==> src/rtl/p_clic_nest_if.sv <==
// p_clic_nest_if: groups the interrupt request lines, configuration, the
// claim/complete handshake and the arbitration results of p_clic_nest.
//   master : interrupt sources and the core (drives irq/config/take/complete)
//   slave  : the controller (drives is_interrupt/index/irq_prio/level/nest)
interface p_clic_nest_if #(
    parameter int NrSources = 4,
    parameter int PrioWidth = 3,
    parameter int Depth     = 4
);
    localparam int SrcWidth   = $clog2(NrSources);
    localparam int DepthWidth = $clog2(Depth + 1);

    logic [NrSources-1:0]  irq;
    logic [NrSources-1:0]  edge_mode;
    logic [NrSources-1:0]  e;
    logic [PrioWidth-1:0]  prio [NrSources];
    logic [PrioWidth-1:0]  t;
    logic                  take;
    logic                  complete;
    logic                  is_interrupt;
    logic [SrcWidth-1:0]   index;
    logic [PrioWidth-1:0]  irq_prio;
    logic [PrioWidth-1:0]  level;
    logic [DepthWidth-1:0] nest;

    modport master (
        output irq, edge_mode, e, prio, t, take, complete,
        input  is_interrupt, index, irq_prio, level, nest
    );

    modport slave (
        input  irq, edge_mode, e, prio, t, take, complete,
        output is_interrupt, index, irq_prio, level, nest
    );
endinterface

==> src/rtl/p_clic_nest.sv <==
// p_clic_nest: nesting interrupt controller. Latches per-source requests
// (edge or level), presents the highest-priority enabled pending source
// above the current threshold, and keeps a priority stack driven by the
// core's claim (take) / complete handshake.
//   clk, reset : clock, synchronous active-high reset
//   bus        : p_clic_nest_if slave (requests, config, handshake, result)

// Per-source pending latch with edge detection.
module p_clic_nest_src (
    input  logic clk,
    input  logic reset,
    input  logic irq,
    input  logic edge_mode,
    input  logic clr,
    output logic pend
);
    logic irq_q;

    always_ff @(posedge clk) begin
        if (reset) begin
            irq_q <= 1'b0;
            pend  <= 1'b0;
        end else begin
            irq_q <= irq;
            if (!edge_mode)
                pend <= irq;
            else if (irq && !irq_q)
                pend <= 1'b1;   // a new edge beats a claim in the same cycle
            else if (clr)
                pend <= 1'b0;
        end
    end
endmodule

module p_clic_nest #(
    parameter int NrSources = 4,
    parameter int PrioWidth = 3,
    parameter int Depth     = 4
) (
    input  logic           clk,
    input  logic           reset,
    p_clic_nest_if.slave   bus
);
    localparam int SrcWidth   = $clog2(NrSources);
    localparam int DepthWidth = $clog2(Depth + 1);

    logic [NrSources-1:0]  pend;
    logic [NrSources-1:0]  clr;
    logic [PrioWidth-1:0]  stack [Depth];
    logic [DepthWidth-1:0] nest;
    logic [PrioWidth-1:0]  lvl;
    logic                  found;
    logic [SrcWidth-1:0]   win_idx;
    logic [PrioWidth-1:0]  win_prio;
    logic                  is_int;
    logic                  take_ok;
    logic                  comp_ok;

    for (genvar g = 0; g < NrSources; g++) begin : g_src
        p_clic_nest_src u_src (
            .clk       (clk),
            .reset     (reset),
            .irq       (bus.irq[g]),
            .edge_mode (bus.edge_mode[g]),
            .clr       (clr[g]),
            .pend      (pend[g])
        );
    end

    // Effective threshold: top of stack, or the base threshold when empty.
    always_comb begin
        lvl = bus.t;
        for (int i = 0; i < Depth; i++)
            if (nest == DepthWidth'(i + 1))
                lvl = stack[i];
    end

    // Strict '>' on the running best keeps the lowest index on ties.
    always_comb begin
        found    = 1'b0;
        win_idx  = '0;
        win_prio = '0;
        for (int i = 0; i < NrSources; i++) begin
            if (pend[i] && bus.e[i] && (bus.prio[i] > lvl) &&
                (!found || (bus.prio[i] > win_prio))) begin
                found    = 1'b1;
                win_idx  = SrcWidth'(i);
                win_prio = bus.prio[i];
            end
        end
    end

    assign is_int  = found && (nest < DepthWidth'(Depth));
    // Complete has priority; a take in the same cycle is dropped.
    assign comp_ok = bus.complete && (nest != '0);
    assign take_ok = bus.take && is_int && !bus.complete;

    always_comb begin
        clr = '0;
        for (int i = 0; i < NrSources; i++)
            clr[i] = take_ok && (win_idx == SrcWidth'(i));
    end

    always_ff @(posedge clk) begin
        if (reset) begin
            nest <= '0;
            for (int i = 0; i < Depth; i++)
                stack[i] <= '0;
        end else if (comp_ok) begin
            nest <= nest - 1'b1;
        end else if (take_ok) begin
            for (int i = 0; i < Depth; i++)
                if (nest == DepthWidth'(i))
                    stack[i] <= win_prio;
            nest <= nest + 1'b1;
        end
    end

    assign bus.is_interrupt = is_int;
    assign bus.index        = win_idx;
    assign bus.irq_prio     = win_prio;
    assign bus.level        = lvl;
    assign bus.nest         = nest;
endmodule

==> src/flat_wrapper.sv <==
// flat-port wrapper written by rule: the top's interface ports become plain ports
module p_clic_nest_flat 
#(
    parameter int NrSources = 4,
    parameter int PrioWidth = 3,
    parameter int Depth     = 4
)
  (clk, reset, bus_irq, bus_edge_mode, bus_e, bus_prio, bus_t, bus_take, bus_complete, bus_is_interrupt, bus_index, bus_irq_prio, bus_level, bus_nest);
  p_clic_nest_if #(.NrSources(NrSources), .PrioWidth(PrioWidth), .Depth(Depth)) bus_i ();
  input  logic clk;
  input  logic reset;
  input wire logic [$bits(bus_i.irq)-1:0] bus_irq;
  input wire logic [$bits(bus_i.edge_mode)-1:0] bus_edge_mode;
  input wire logic [$bits(bus_i.e)-1:0] bus_e;
  input wire logic [$bits(bus_i.prio)-1:0] bus_prio;
  input wire logic [$bits(bus_i.t)-1:0] bus_t;
  input wire logic [$bits(bus_i.take)-1:0] bus_take;
  input wire logic [$bits(bus_i.complete)-1:0] bus_complete;
  output wire logic [$bits(bus_i.is_interrupt)-1:0] bus_is_interrupt;
  output wire logic [$bits(bus_i.index)-1:0] bus_index;
  output wire logic [$bits(bus_i.irq_prio)-1:0] bus_irq_prio;
  output wire logic [$bits(bus_i.level)-1:0] bus_level;
  output wire logic [$bits(bus_i.nest)-1:0] bus_nest;
  assign bus_i.irq = bus_irq;
  assign bus_i.edge_mode = bus_edge_mode;
  assign bus_i.e = bus_e;
  assign bus_i.prio = {>>{bus_prio}};
  assign bus_i.t = bus_t;
  assign bus_i.take = bus_take;
  assign bus_i.complete = bus_complete;
  assign bus_is_interrupt = bus_i.is_interrupt;
  assign bus_index = bus_i.index;
  assign bus_irq_prio = bus_i.irq_prio;
  assign bus_level = bus_i.level;
  assign bus_nest = bus_i.nest;
  p_clic_nest #(.NrSources(NrSources), .PrioWidth(PrioWidth), .Depth(Depth)) u_core (.clk(clk), .reset(reset), .bus(bus_i));
endmodule
==> config.mk <==
export PLATFORM = asap7
export DESIGN_NAME = p_clic_nest_flat
export DESIGN_NICKNAME = d
export VERILOG_FILES = /design/src/rtl/p_clic_nest_if.sv /design/src/rtl/p_clic_nest.sv /design/src/flat_wrapper.sv
export SDC_FILE = /design/constraint.sdc
export NUM_CORES = 1
export LEC_CHECK = 0
export BUFFER_PORTS_ARGS = -buffer_cell BUFx2_ASAP7_75t_R
export CORE_MARGIN = 1.5
export CORE_UTILIZATION = 57
export CORNER = BC
export DETAILED_ROUTE_END_ITERATION = 10
export GPL_TIMING_DRIVEN = 0
export MAX_ROUTING_LAYER = M5
export PLACE_DENSITY = 0.82
export SLEW_MARGIN = 20
export SYNTH_ARGS = -nofsm -noshare
export SYNTH_HDL_FRONTEND = slang
export SYNTH_SLANG_ARGS = --single-unit
export TNS_END_PERCENT = 100
==> constraint.sdc <==
# times in ps, capacitances in fF
create_clock -name clk -period 560 [get_ports clk]
set_input_delay 84 -clock clk [delete_from_list [all_inputs] [get_ports clk]]
set_output_delay 84 -clock clk [all_outputs]
set_load 1 [all_outputs]
==> flow_summary.json, run 1 <==
{
  "drt_pass1_iterations": 4,
  "grt_use_m2": 0.190,
  "grt_max_degree": 14,
  "path_class": "flop to output port",
  "grt_most_used_layer": "M2",
  "diodes": 0,
  "routabilityCongestion": 0.599,
  "syn2layout_area_growth_pct": 20.6,
  "min_to": "u_core.stack[3][1]$_SDFFCE_PN0P_",
  "layout_common_cells": "BUFx2 (46), INVx1 (30), BUFx3 (26), AO21x1 (26), DFFHQNx1 (23)",
  "fillerInstances": 326,
  "clock_sinks": 23,
  "critPathCaptureType": "output port",
  "worstSetupStartpointType": "flop",
  "layout.cells.non_filler": 392,
  "crit_buf_inv": 3,
  "worstSkewPairLatency_ps": 39,
  "nets": 370,
  "syn_avg_cell_area_um2": 0.118,
  "numPortBuffers": 41,
  "fin_tns_setup_ps": 0,
  "grt_pass1_wl_um": 1180,
  "drc": 0,
  "slowest_stage": "DFFHQNx1",
  "clk_pin_slew_ps": 33,
  "die_w_um": 10.5,
  "clock_skew_ps": 5.02,
  "max_slew_margin": 0.819,
  "slew_viol_final": 0,
  "whs_path_depth": 2,
  "hp-start": "u_core.stack[3][1]$_SDFFCE_PN0P_",
  "drt-total-wl_um": 760,
  "reg2regPathDepth": 18,
  "synth_cells": 272,
  "grt_overflow": 0,
  "grtUsagem3": 0.157,
  "cts_tree": "built",
  "core_area_um2": 54.3,
  "worst_pin_slew_ps": 57.8,
  "final_antenna_net_count": 0,
  "synthesis.area_um2": 32.1,
  "fmax_mhz": 1820,
  "grt_util_all_layers": 0.105,
  "hold_class": "flop to flop",
  "hpwl_um": 579,
  "cp_num_cells": 18,
  "cts_root_buf": "BUFx2",
  "finalCritPeriodShare": 0.982,
  "cp_max_fo": 7,
  "final_common_cell": "BUFx2",
  "p_leak_nw": 26.6,
  "yosysUniqueCellTypes": 45,
  "cts_buffers": 3,
  "worstPathRequired_ps": 476,
  "setup_violations": 0,
  "htree_num_levels": 1,
  "cp_top_family": "compound AO/OA/AOI/OAI gates",
  "initial_core_util": 0.590,
  "vias": 2836,
  "yosys_warnings": 1,
  "rows": 27,
  "die_area_um2": 110,
  "crit_chain": "BUFx6f, AND2x4, AO32x1, AO211x2, OA211x2, MAJx2, OA21x2, OA211x2, OA222x2, AOI211x1, AO21x1, BUFx6f, AO211x2, OA221x2, OA21x2, NOR2x1, AO21x1, BUFx2",
  "drt-initial-drc-count": 64,
  "rr_endpoint": "u_core.stack[1][0]$_SDFFCE_PN0P_",
  "fin_crit_ps": 550,
  "r2r_slack_ps": 107,
  "hold_viol": 0,
  "final_layout_size_suffix_gt1_frac": 0.512,
  "status": "completed",
  "cts_max_path_buffers": 2,
  "synth_seq_area_share": 0.209,
  "placedCellCount": 367,
  "r2r-start": "u_core.bus.nest[0]$_SDFFE_PP0P_",
  "synth_nets": 303,
  "use_m4": 0.0175,
  "async_flop_share": 0,
  "via_per_inst": 7.23,
  "grt_pass1_vias": 2536,
  "cp.arrival_ps": 466,
  "power.density_nw_per_um2": 9650,
  "slowest_delay_ps": 45,
  "ios": 43,
  "wire_per_inst_um": 1.94,
  "ctsHoldBuffers": 0,
  "synth-seq-cells": 23,
  "p_total_uw": 373,
  "maxCapViolCount": 0,
  "synthFlopType": "DFFHQNx1",
  "die_h_um": 10.5,
  "vdd_drop_max_uv": 2420
}
## kinds of logic after synthesis
group	share of synthesized area
and+or+nand+nor	0.262
adders and majority gates	0.00819
AOI/OAI and AO/OA	0.414
DFF	0.209
buffers and inverters	0.102
xor gates and xnor gates	0.00500
## state kept, by name (all words and copies together) (netlist names)
name	cells
u_core.bus.nest	3
u_core.g_src.u_src.pend	4
u_core.stack	12
u_core.g_src.u_src.irq_q	4
## Yosys cell counts, types with 3 or more instances
master | n | area share
INVx1 | 30 | 0.041
AO21x1 | 26 | 0.071
DFFHQNx1 | 23 | 0.21
AND2x2 | 20 | 0.055
OA21x2 | 19 | 0.060
OA211x2 | 16 | 0.058
NOR2x1 | 15 | 0.041
NAND2x1 | 14 | 0.038
AND3x1 | 13 | 0.035
BUFx6f | 10 | 0.045
OR2x2 | 10 | 0.027
OR3x1 | 9 | 0.025
OAI21x1 | 8 | 0.029
AO221x1 | 7 | 0.032
AND4x1 | 4 | 0.013
AO211x2 | 4 | 0.029
AO221x2 | 3 | 0.015
AO22x2 | 3 | 0.014
AO32x1 | 3 | 0.011
AOI22x1 | 3 | 0.014
OA22x2 | 3 | 0.014
## repair_timing
| item | in CTS | in global routing |
|---|---|---|
| pin swaps | 8 | 17 |
| setup buffers | 9 | 15 |
| gates cloned | 1 | 1 |
| gates resized for setup | 0 | 1 |
| setup endpoints to repair | 5 | 5 |
## through the flow
stage / instance area (µm²) / hold WS [ps] / setup slack, ps / utilization
after global placement: 36.6 / 47.7 / -0.609 / 0.674
after CTS: 37.8 / 50.1 / 1.27 / 0.696
after detailed placement: 36.6 / 48.9 / 0.241 / 0.674
after floorplan: 32.1 / 45.1 / 43.2 / -
final: 38.7 / 50.4 / 9.83 / 0.712
after global routing: 38.7 / 52.2 / -2.22 / 0.712
## power by group
group          switching, mW  total (mW)  internal [mW]
sequential           0.00220      0.0697         0.0675
combinational          0.123       0.263          0.140
clock                 0.0206      0.0402         0.0195
total                  0.146       0.373          0.227
## metal layers
metal  up-vias  routed length, µm
M1        1122                  -
M4          26                 78
M3         206                356
M5           0                 27
M6           0                  0
M2        1482                297
M7           -                  0
## tightest hold or removal path: cells and delay by family, from the launching register on
| family | cells | cell delay, ps |
|---|---|---|
| AO/OA/AOI/OAI | 1 | 8 |
| AND/OR/NAND/NOR | 1 | 13 |
| flip-flops | 1 | 44 |
## worst max-delay path by stage
stage	start	end	slack [ps]
global placement	bus_t[2]	bus_irq_prio[0]	-0.6
detailed placement	bus_t[2]	bus_irq_prio[0]	0.2
floorplan	bus_prio[8]	bus_irq_prio[0]	43
CTS	u_core.bus.nest[0]$_SDFFE_PP0P_	bus_irq_prio[0]	1
global route	u_core.bus.nest[0]$_SDFFE_PP0P_	bus_irq_prio[0]	-2
finish	u_core.bus.nest[0]$_SDFFE_PP0P_	bus_irq_prio[0]	10
## cell type report
class                   count  area [µm²]  share of cell area
multi-input cells         204        22.2               0.574
inverters                  32        1.46              0.0377
clock buffers               4       0.452              0.0117
well taps                  54        1.57              0.0407
repair buffers             66        5.18               0.134
flip-flops and latches     23        6.71               0.173
plain buffers               9        1.11              0.0287
(Power assumes the default switching activity.)
==> run 2: changes to the inputs <==
ABC_AREA = 1   (was default)
CORE_UTILIZATION = 59   (was 57)
PLACE_DENSITY = 0.83   (was 0.82)
==> flow_summary.json, run 2 <==
{
  "yosysMostFrequentCell": "INVx1",
  "max_slew_margin": 0.823,
  "cp_max_fo": 6,
  "synth_cells": 338,
  "final_antenna_net_count": 0,
  "die_area_um2": 121,
  "rows": 29,
  "hpwl_um": 594,
  "grt_overflow": 0,
  "path_class": "flop to output port",
  "drc": 0,
  "clk_pin_slew_ps": 32,
  "top_regs": "u_core.stack (12), u_core.g_src.u_src.irq_q (4), u_core.g_src.u_src.pend (4)",
  "final_layout_size_suffix_gt1_frac": 0.380,
  "ios": 43,
  "status": "finished with violations",
  "worstSetupStartpointType": "flop",
  "synth_common_cells": "INVx1 (54), OAI21x1 (52), NAND2x1 (41)",
  "netlist_top_cells_area": "DFFHQNx1 (18%), OAI21x1 (16%), NAND2x1 (9.5%)",
  "drt-initial-drc-count": 87,
  "initial_core_util": 0.606,
  "synthFlopType": "DFFHQNx1",
  "synth-seq-cells": 23,
  "final_common_cell": "INVx1",
  "wl_m2_um": 278,
  "place_ws_ps": -12.5,
  "cts_max_path_buffers": 2,
  "rr_endpoint": "u_core.stack[2][0]$_SDFFCE_PN0P_",
  "grt_pass1_wl_um": 1280,
  "finalCritPeriodShare": 1.01,
  "p_leak_nw": 33.9,
  "synth.top_cell.area_share": 0.177,
  "cts_tree": "built",
  "dr_wl_m3_um": 427,
  "whs_path_depth": 2,
  "seqCellArea_um2": 6.72,
  "largest_reg_flops": 12,
  "synth_nets": 369,
  "synth_seq_area_share": 0.177,
  "cts_root_buf": "BUFx2",
  "worst_pin_slew_ps": 56.8,
  "grt_util_all_layers": 0.102,
  "diodes": 0,
  "pwr-share-seq": 0.226,
  "hold_class": "flop to flop",
  "holdWs_ps": 45.9,
  "numPortBuffers": 37,
  "comb_power_share": 0.647,
  "clock_skew_ps": 4.98,
  "synthesis.area_um2": 37.9,
  "cp_common_cell": "OAI21x1",
  "drt-total-wl_um": 793,
  "switching_power_uw": 128,
  "grt_pass1_vias": 2915,
  "grt_max_degree": 14,
  "hold_viol": 0,
  "yosysTopAreaCell": "DFFHQNx1",
  "setup_violations": 3,
  "via_per_inst": 6.29,
  "sw_frac_of_total": 0.418,
  "reg2regPathDepth": 26,
  "failed_checks": "setup timing",
  "multi_input_area_um2": 26.6,
  "drt_pass1_iterations": 4,
  "die_w_um": 11.0,
  "r2r-start": "u_core.bus.nest[0]$_SDFFE_PP0P_",
  "yosysUniqueCellTypes": 31,
  "vias": 3064,
  "m4_length_um": 50,
  "min_to": "u_core.g_src[0].u_src.pend$_SDFFE_PP0P_",
  "vdd_drop_max_uv": 1790,
  "ctsHoldBuffers": 0,
  "yosys_warnings": 1,
  "final_core_util": 0.762,
  "fin_crit_ps": 564,
  "critPathCaptureType": "output port",
  "slew_viol_final": 0,
  "hp-start": "u_core.g_src[0].u_src.irq_q$_SDFF_PP0_",
  "final.setup.worst_slack_ps": -3.82,
  "cts_buffers": 3,
  "cp_top_family": "compound AO/OA/AOI/OAI gates",
  "wire_per_inst_um": 1.63,
  "clock_sinks": 23,
  "slowest_stage": "DFFHQNx2",
  "syn2layout_area_growth_pct": 25.7,
  "nets": 461,
  "fmax_mhz": 1770,
  "power.density_nw_per_um2": 6440,
  "fillerInstances": 309,
  "intPower_uw": 179,
  "syn_avg_cell_area_um2": 0.112,
  "maxCapViolCount": 0,
  "core_area_um2": 62.6,
  "layout_common_cells": "INVx1 (54), OAI21x1 (52), BUFx2 (47)",
  "die_h_um": 11.0,
  "async_flop_share": 0,
  "worstPathRequired_ps": 476,
  "routabilityCongestion": 0.576,
  "slowest_delay_ps": 62,
  "crit_buf_inv": 6,
  "clkPwrFrac": 0.127,
  "worstSkewPairLatency_ps": 37,
  "cp.arrival_ps": 480,
  "top_register": "u_core.stack",
  "r2r_slack_ps": 98,
  "htree_num_levels": 1,
  "rsz0062_at_grt": "true"
}
==> run 2: changes by cell type in the layout (fill, tap and decap cells not counted), moves of 13 or more <==
cell,previous run,this run
OAI21x1,8,52
AO21x1,26,7
BUFx3,26,42
AOI21x1,2,25
NOR2x1,15,30
NAND2x1,14,41
INVx1,30,54
NAND3x1,0,13
==> run 2: worst max-delay path by stage <==
stage / start / end / slack, ps / cells after the start
floorplan: u_core.bus.nest[0]$_SDFFE_PP0P_ / bus_irq_prio[0] / 42 / 23
global route: u_core.bus.nest[0]$_SDFFE_PP0P_ / bus_irq_prio[0] / -20 / 26
CTS: u_core.bus.nest[0]$_SDFFE_PP0P_ / bus_irq_prio[0] / -1 / 26
finish: u_core.bus.nest[0]$_SDFFE_PP0P_ / bus_irq_prio[0] / -4 / 26
detailed placement: bus_t[2] / bus_irq_prio[0] / -13 / 25
global placement: bus_t[2] / bus_irq_prio[2] / -8 / 25
==> run 2: cells by family after synthesis <==
logic type	synth area share
fa+ha+maj	0.0104
xor+xnor	0.00423
simple gates	0.363
buf+inv	0.123
flops	0.177
compound gates	0.323
==> run 2: layout make-up <==
type / count / area share
Inverter: 68 / 0.0688
Multi-Input combinational cell: 236 / 0.557
Tap cell: 58 / 0.0355
Sequential cell: 23 / 0.141
Buffer: 11 / 0.0281
Clock buffer: 4 / 0.00948
Timing Repair Buffer: 87 / 0.160
==> run 2: worst register-to-register path, delay by kind of cell, from the launching register on <==
family,cells,stage delay (ps)
DFF,1,62
AOI/OAI and AO/OA,12,173
and+or+nand+nor,9,133
buffers and inverters,5,83
==> run 2: metal layers <==
metal | up-vias | share of wire | track usage
M1 | 1272 | - | -
M2 | 1613 | 0.35 | 0.164
M3 | 147 | 0.54 | 0.175
M4 | 32 | 0.063 | 0.00882
M5 | 0 | 0.045 | 0.0260
M6 | 0 | 0 | -
M7 | - | 0 | -
==> run 2: power by group through the flow <==
stage | clock network (mW) | registers (mW) | logic [mW]
2_1_floorplan | 0 | 0.0725 | 0.133
6_report | 0.0389 | 0.0695 | 0.199
4_1_cts | 0.0393 | 0.0694 | 0.191
3_5_place_dp | 0 | 0.0727 | 0.160
5_1_grt | 0.0410 | 0.0697 | 0.206
3_3_place_gp | 0 | 0.0726 | 0.159
==> run 2: timing repair <==
action | in CTS | in global routing
endpoints found under the setup margin | 5 | 5
resized for setup | 3 | 0
pin swaps | 35 | 17
setup buffers | 39 | 11
==> run 2: per-stage QoR <==
| step | cell area (µm²) | total power [mW] | setup TNS (ps) | cells |
|---|---|---|---|---|
| after global placement | 42.3 | 0.232 | -23.1 | 433 |
| after global routing | 47.7 | 0.317 | -95.5 | 487 |
| after detailed placement | 42.3 | 0.233 | -35.6 | 433 |
| after floorplan | 37.9 | 0.206 | 0 | 338 |
| after CTS | 46.6 | 0.300 | -2.31 | 476 |
| final | 47.7 | 0.307 | -8.32 | 487 |
==> run 3: changes to the inputs <==
CELL_PAD_IN_SITES_DETAIL_PLACEMENT = 0   (was default)
CELL_PAD_IN_SITES_GLOBAL_PLACEMENT = 1   (was default)
CORE_UTILIZATION = 45   (was 59)
PLACE_DENSITY = default   (was 0.83)
PLACE_DENSITY_LB_ADDON = 0.1   (was default)
==> flow_summary.json, run 3 (synthesis gave the netlist of run 2 again) <==
{
  "status": "completed",
  "slowest_stage": "DFFHQNx2",
  "fin_crit_ps": 551,
  "numPortBuffers": 37,
  "syn2layout_area_growth_pct": 26.0,
  "maxCapViolCount": 0,
  "core_area_um2": 81.3,
  "routed.top_layer": "M5",
  "p_total_uw": 315,
  "clkPwrFrac": 0.124,
  "cts_tree": "built",
  "slowest_delay_ps": 52,
  "cts_max_path_buffers": 2,
  "wl_m2_um": 331,
  "critPathCaptureType": "output port",
  "drt_pass1_iterations": 2,
  "cp_top_family": "compound AO/OA/AOI/OAI gates",
  "clock_skew_ps": 4.34,
  "cp.arrival_ps": 467,
  "final_antenna_net_count": 0,
  "layout.cells.non_filler": 495,
  "clock_sinks": 23,
  "pwr-share-seq": 0.217,
  "sw_frac_of_total": 0.410,
  "cp_max_fo": 6,
  "die_h_um": 12.2,
  "grt_pass1_wl_um": 1300,
  "final_common_cell": "INVx1",
  "place_ws_ps": -14.1,
  "hpwl_um": 638,
  "fmax_mhz": 1810,
  "dr_wl_m3_um": 399,
  "die_w_um": 12.2,
  "rsz0062_at_grt": "true",
  "worstSkewPairLatency_ps": 37,
  "slew_viol_final": 0,
  "clk_pin_slew_ps": 31,
  "drc": 0,
  "p_leak_nw": 33.6,
  "htree_num_levels": 1,
  "grt_max_degree": 14,
  "max_slew_margin": 0.827,
  "drt-total-wl_um": 794,
  "grt_overflow": 0,
  "hold_class": "flop to flop",
  "initial_core_util": 0.466,
  "final.setup.worst_slack_ps": 8.82,
  "diodes": 0,
  "via_per_inst": 6.02,
  "worstPathRequired_ps": 476,
  "cp_common_cell": "OAI21x1",
  "drt-initial-drc-count": 61,
  "routabilityCongestion": 0.553,
  "top_register": "u_core.stack",
  "wire_per_inst_um": 1.60,
  "vdd_drop_max_uv": 1950,
  "final_core_util": 0.588,
  "layout_common_cells": "INVx1 (54), OAI21x1 (52), BUFx3 (48)",
  "nets": 461,
  "finalCritPeriodShare": 0.984,
  "cts_root_buf": "BUFx2",
  "cts_buffers": 3,
  "largest_reg_flops": 12,
  "top_regs": "u_core.stack (12), u_core.g_src.u_src.irq_q (4), u_core.g_src.u_src.pend (4)",
  "worstSetupStartpointType": "flop",
  "path_class": "flop to output port",
  "power.density_nw_per_um2": 6590,
  "comb_power_share": 0.659,
  "placedCellCount": 441,
  "intPower_uw": 186,
  "vias": 2978,
  "die_area_um2": 148,
  "ios": 43,
  "crit_buf_inv": 7,
  "grt_util_all_layers": 0.0852,
  "m4_length_um": 37,
  "setup_violations": 0,
  "grt_pass1_vias": 2864,
  "rows": 33,
  "hold_viol": 0,
  "final_layout_size_suffix_gt1_frac": 0.382,
  "holdWs_ps": 46.2,
  "worst_pin_slew_ps": 55.5,
  "switching_power_uw": 129
}
run 3: changes by cell type in the layout (fill, tap and decap cells not counted):
| cell | delta |
|---|---|
| BUFx3 | +6 |
| BUFx6f | -4 |
| BUFx2 | -3 |
| BUFx4 | +1 |
| NAND2x1 | -1 |
| NAND2x2 | +1 |
run 3: final cells by class:
type	count	area, µm²
Inverter	68	3.28
Clock buffer	4	0.452
Fill cell	510	33.5
Multi-Input combinational cell	236	26.6
Sequential cell	23	6.72
Timing Repair Buffer	87	7.44
Tap cell	66	1.92
Buffer	11	1.34
run 3: through the flow:
stage          cell area (µm²)  setup TNS, ps
4_1_cts                   45.5              0
3_5_place_dp              42.5          -49.3
5_1_grt                   47.8          -57.6
2_1_floorplan             37.9              0
3_3_place_gp              42.5          -45.8
6_report                  47.8              0
run 3: worst reg2reg max path: cells and delay by family (launching register included):
| family | cells | stage delay [ps] |
|---|---|---|
| simple gates | 10 | 122 |
| flops | 1 | 52 |
| buf+inv | 7 | 115 |
| compound gates | 11 | 162 |
run 3: power by group through the flow:
| stage | clock network [mW] | registers, mW | logic [mW] |
|---|---|---|---|
| finish | 0.0391 | 0.0682 | 0.207 |
| global route | 0.0418 | 0.0684 | 0.218 |
| CTS | 0.0401 | 0.0700 | 0.185 |
| detailed placement | 0 | 0.0727 | 0.161 |
| global placement | 0 | 0.0726 | 0.161 |
| floorplan | 0 | 0.0725 | 0.133 |
run 3: path summary, 6_finish.rpt:
check	cells after the start	from	slack [ps]	to
worst min register to register	2	u_core.g_src[0].u_src.irq_q$_SDFF_PP0_	46	u_core.g_src[0].u_src.pend$_SDFFE_PP0P_
worst max register to register	28	u_core.bus.nest[0]$_SDFFE_PP0P_	98	u_core.stack[2][2]$_SDFFCE_PN0P_
worst min-delay path	2	u_core.g_src[0].u_src.irq_q$_SDFF_PP0_	46	u_core.g_src[0].u_src.pend$_SDFFE_PP0P_
worst max-delay path	27	u_core.bus.nest[0]$_SDFFE_PP0P_	9	bus_irq_prio[0]
run 3: per-layer routing:
metal  vias to the layer above  GRT usage
M1                        1271          -
M2                        1590      0.151
M3                          93      0.137
M4                          24     0.0136
M5                           0     0.0137
M6                           0          -
M7                           -          -
run 3: timing repair:
| item | CTS | global route |
|---|---|---|
| pin swaps | 26 | 31 |
| endpoints found under the hold margin | 0 | 0 |
| gates resized for setup | 1 | 7 |
| cloned | 0 | 1 |
| setup endpoints to repair | 5 | 5 |
| setup buffers | 27 | 22 |
| hold buffers | 0 | 0 |
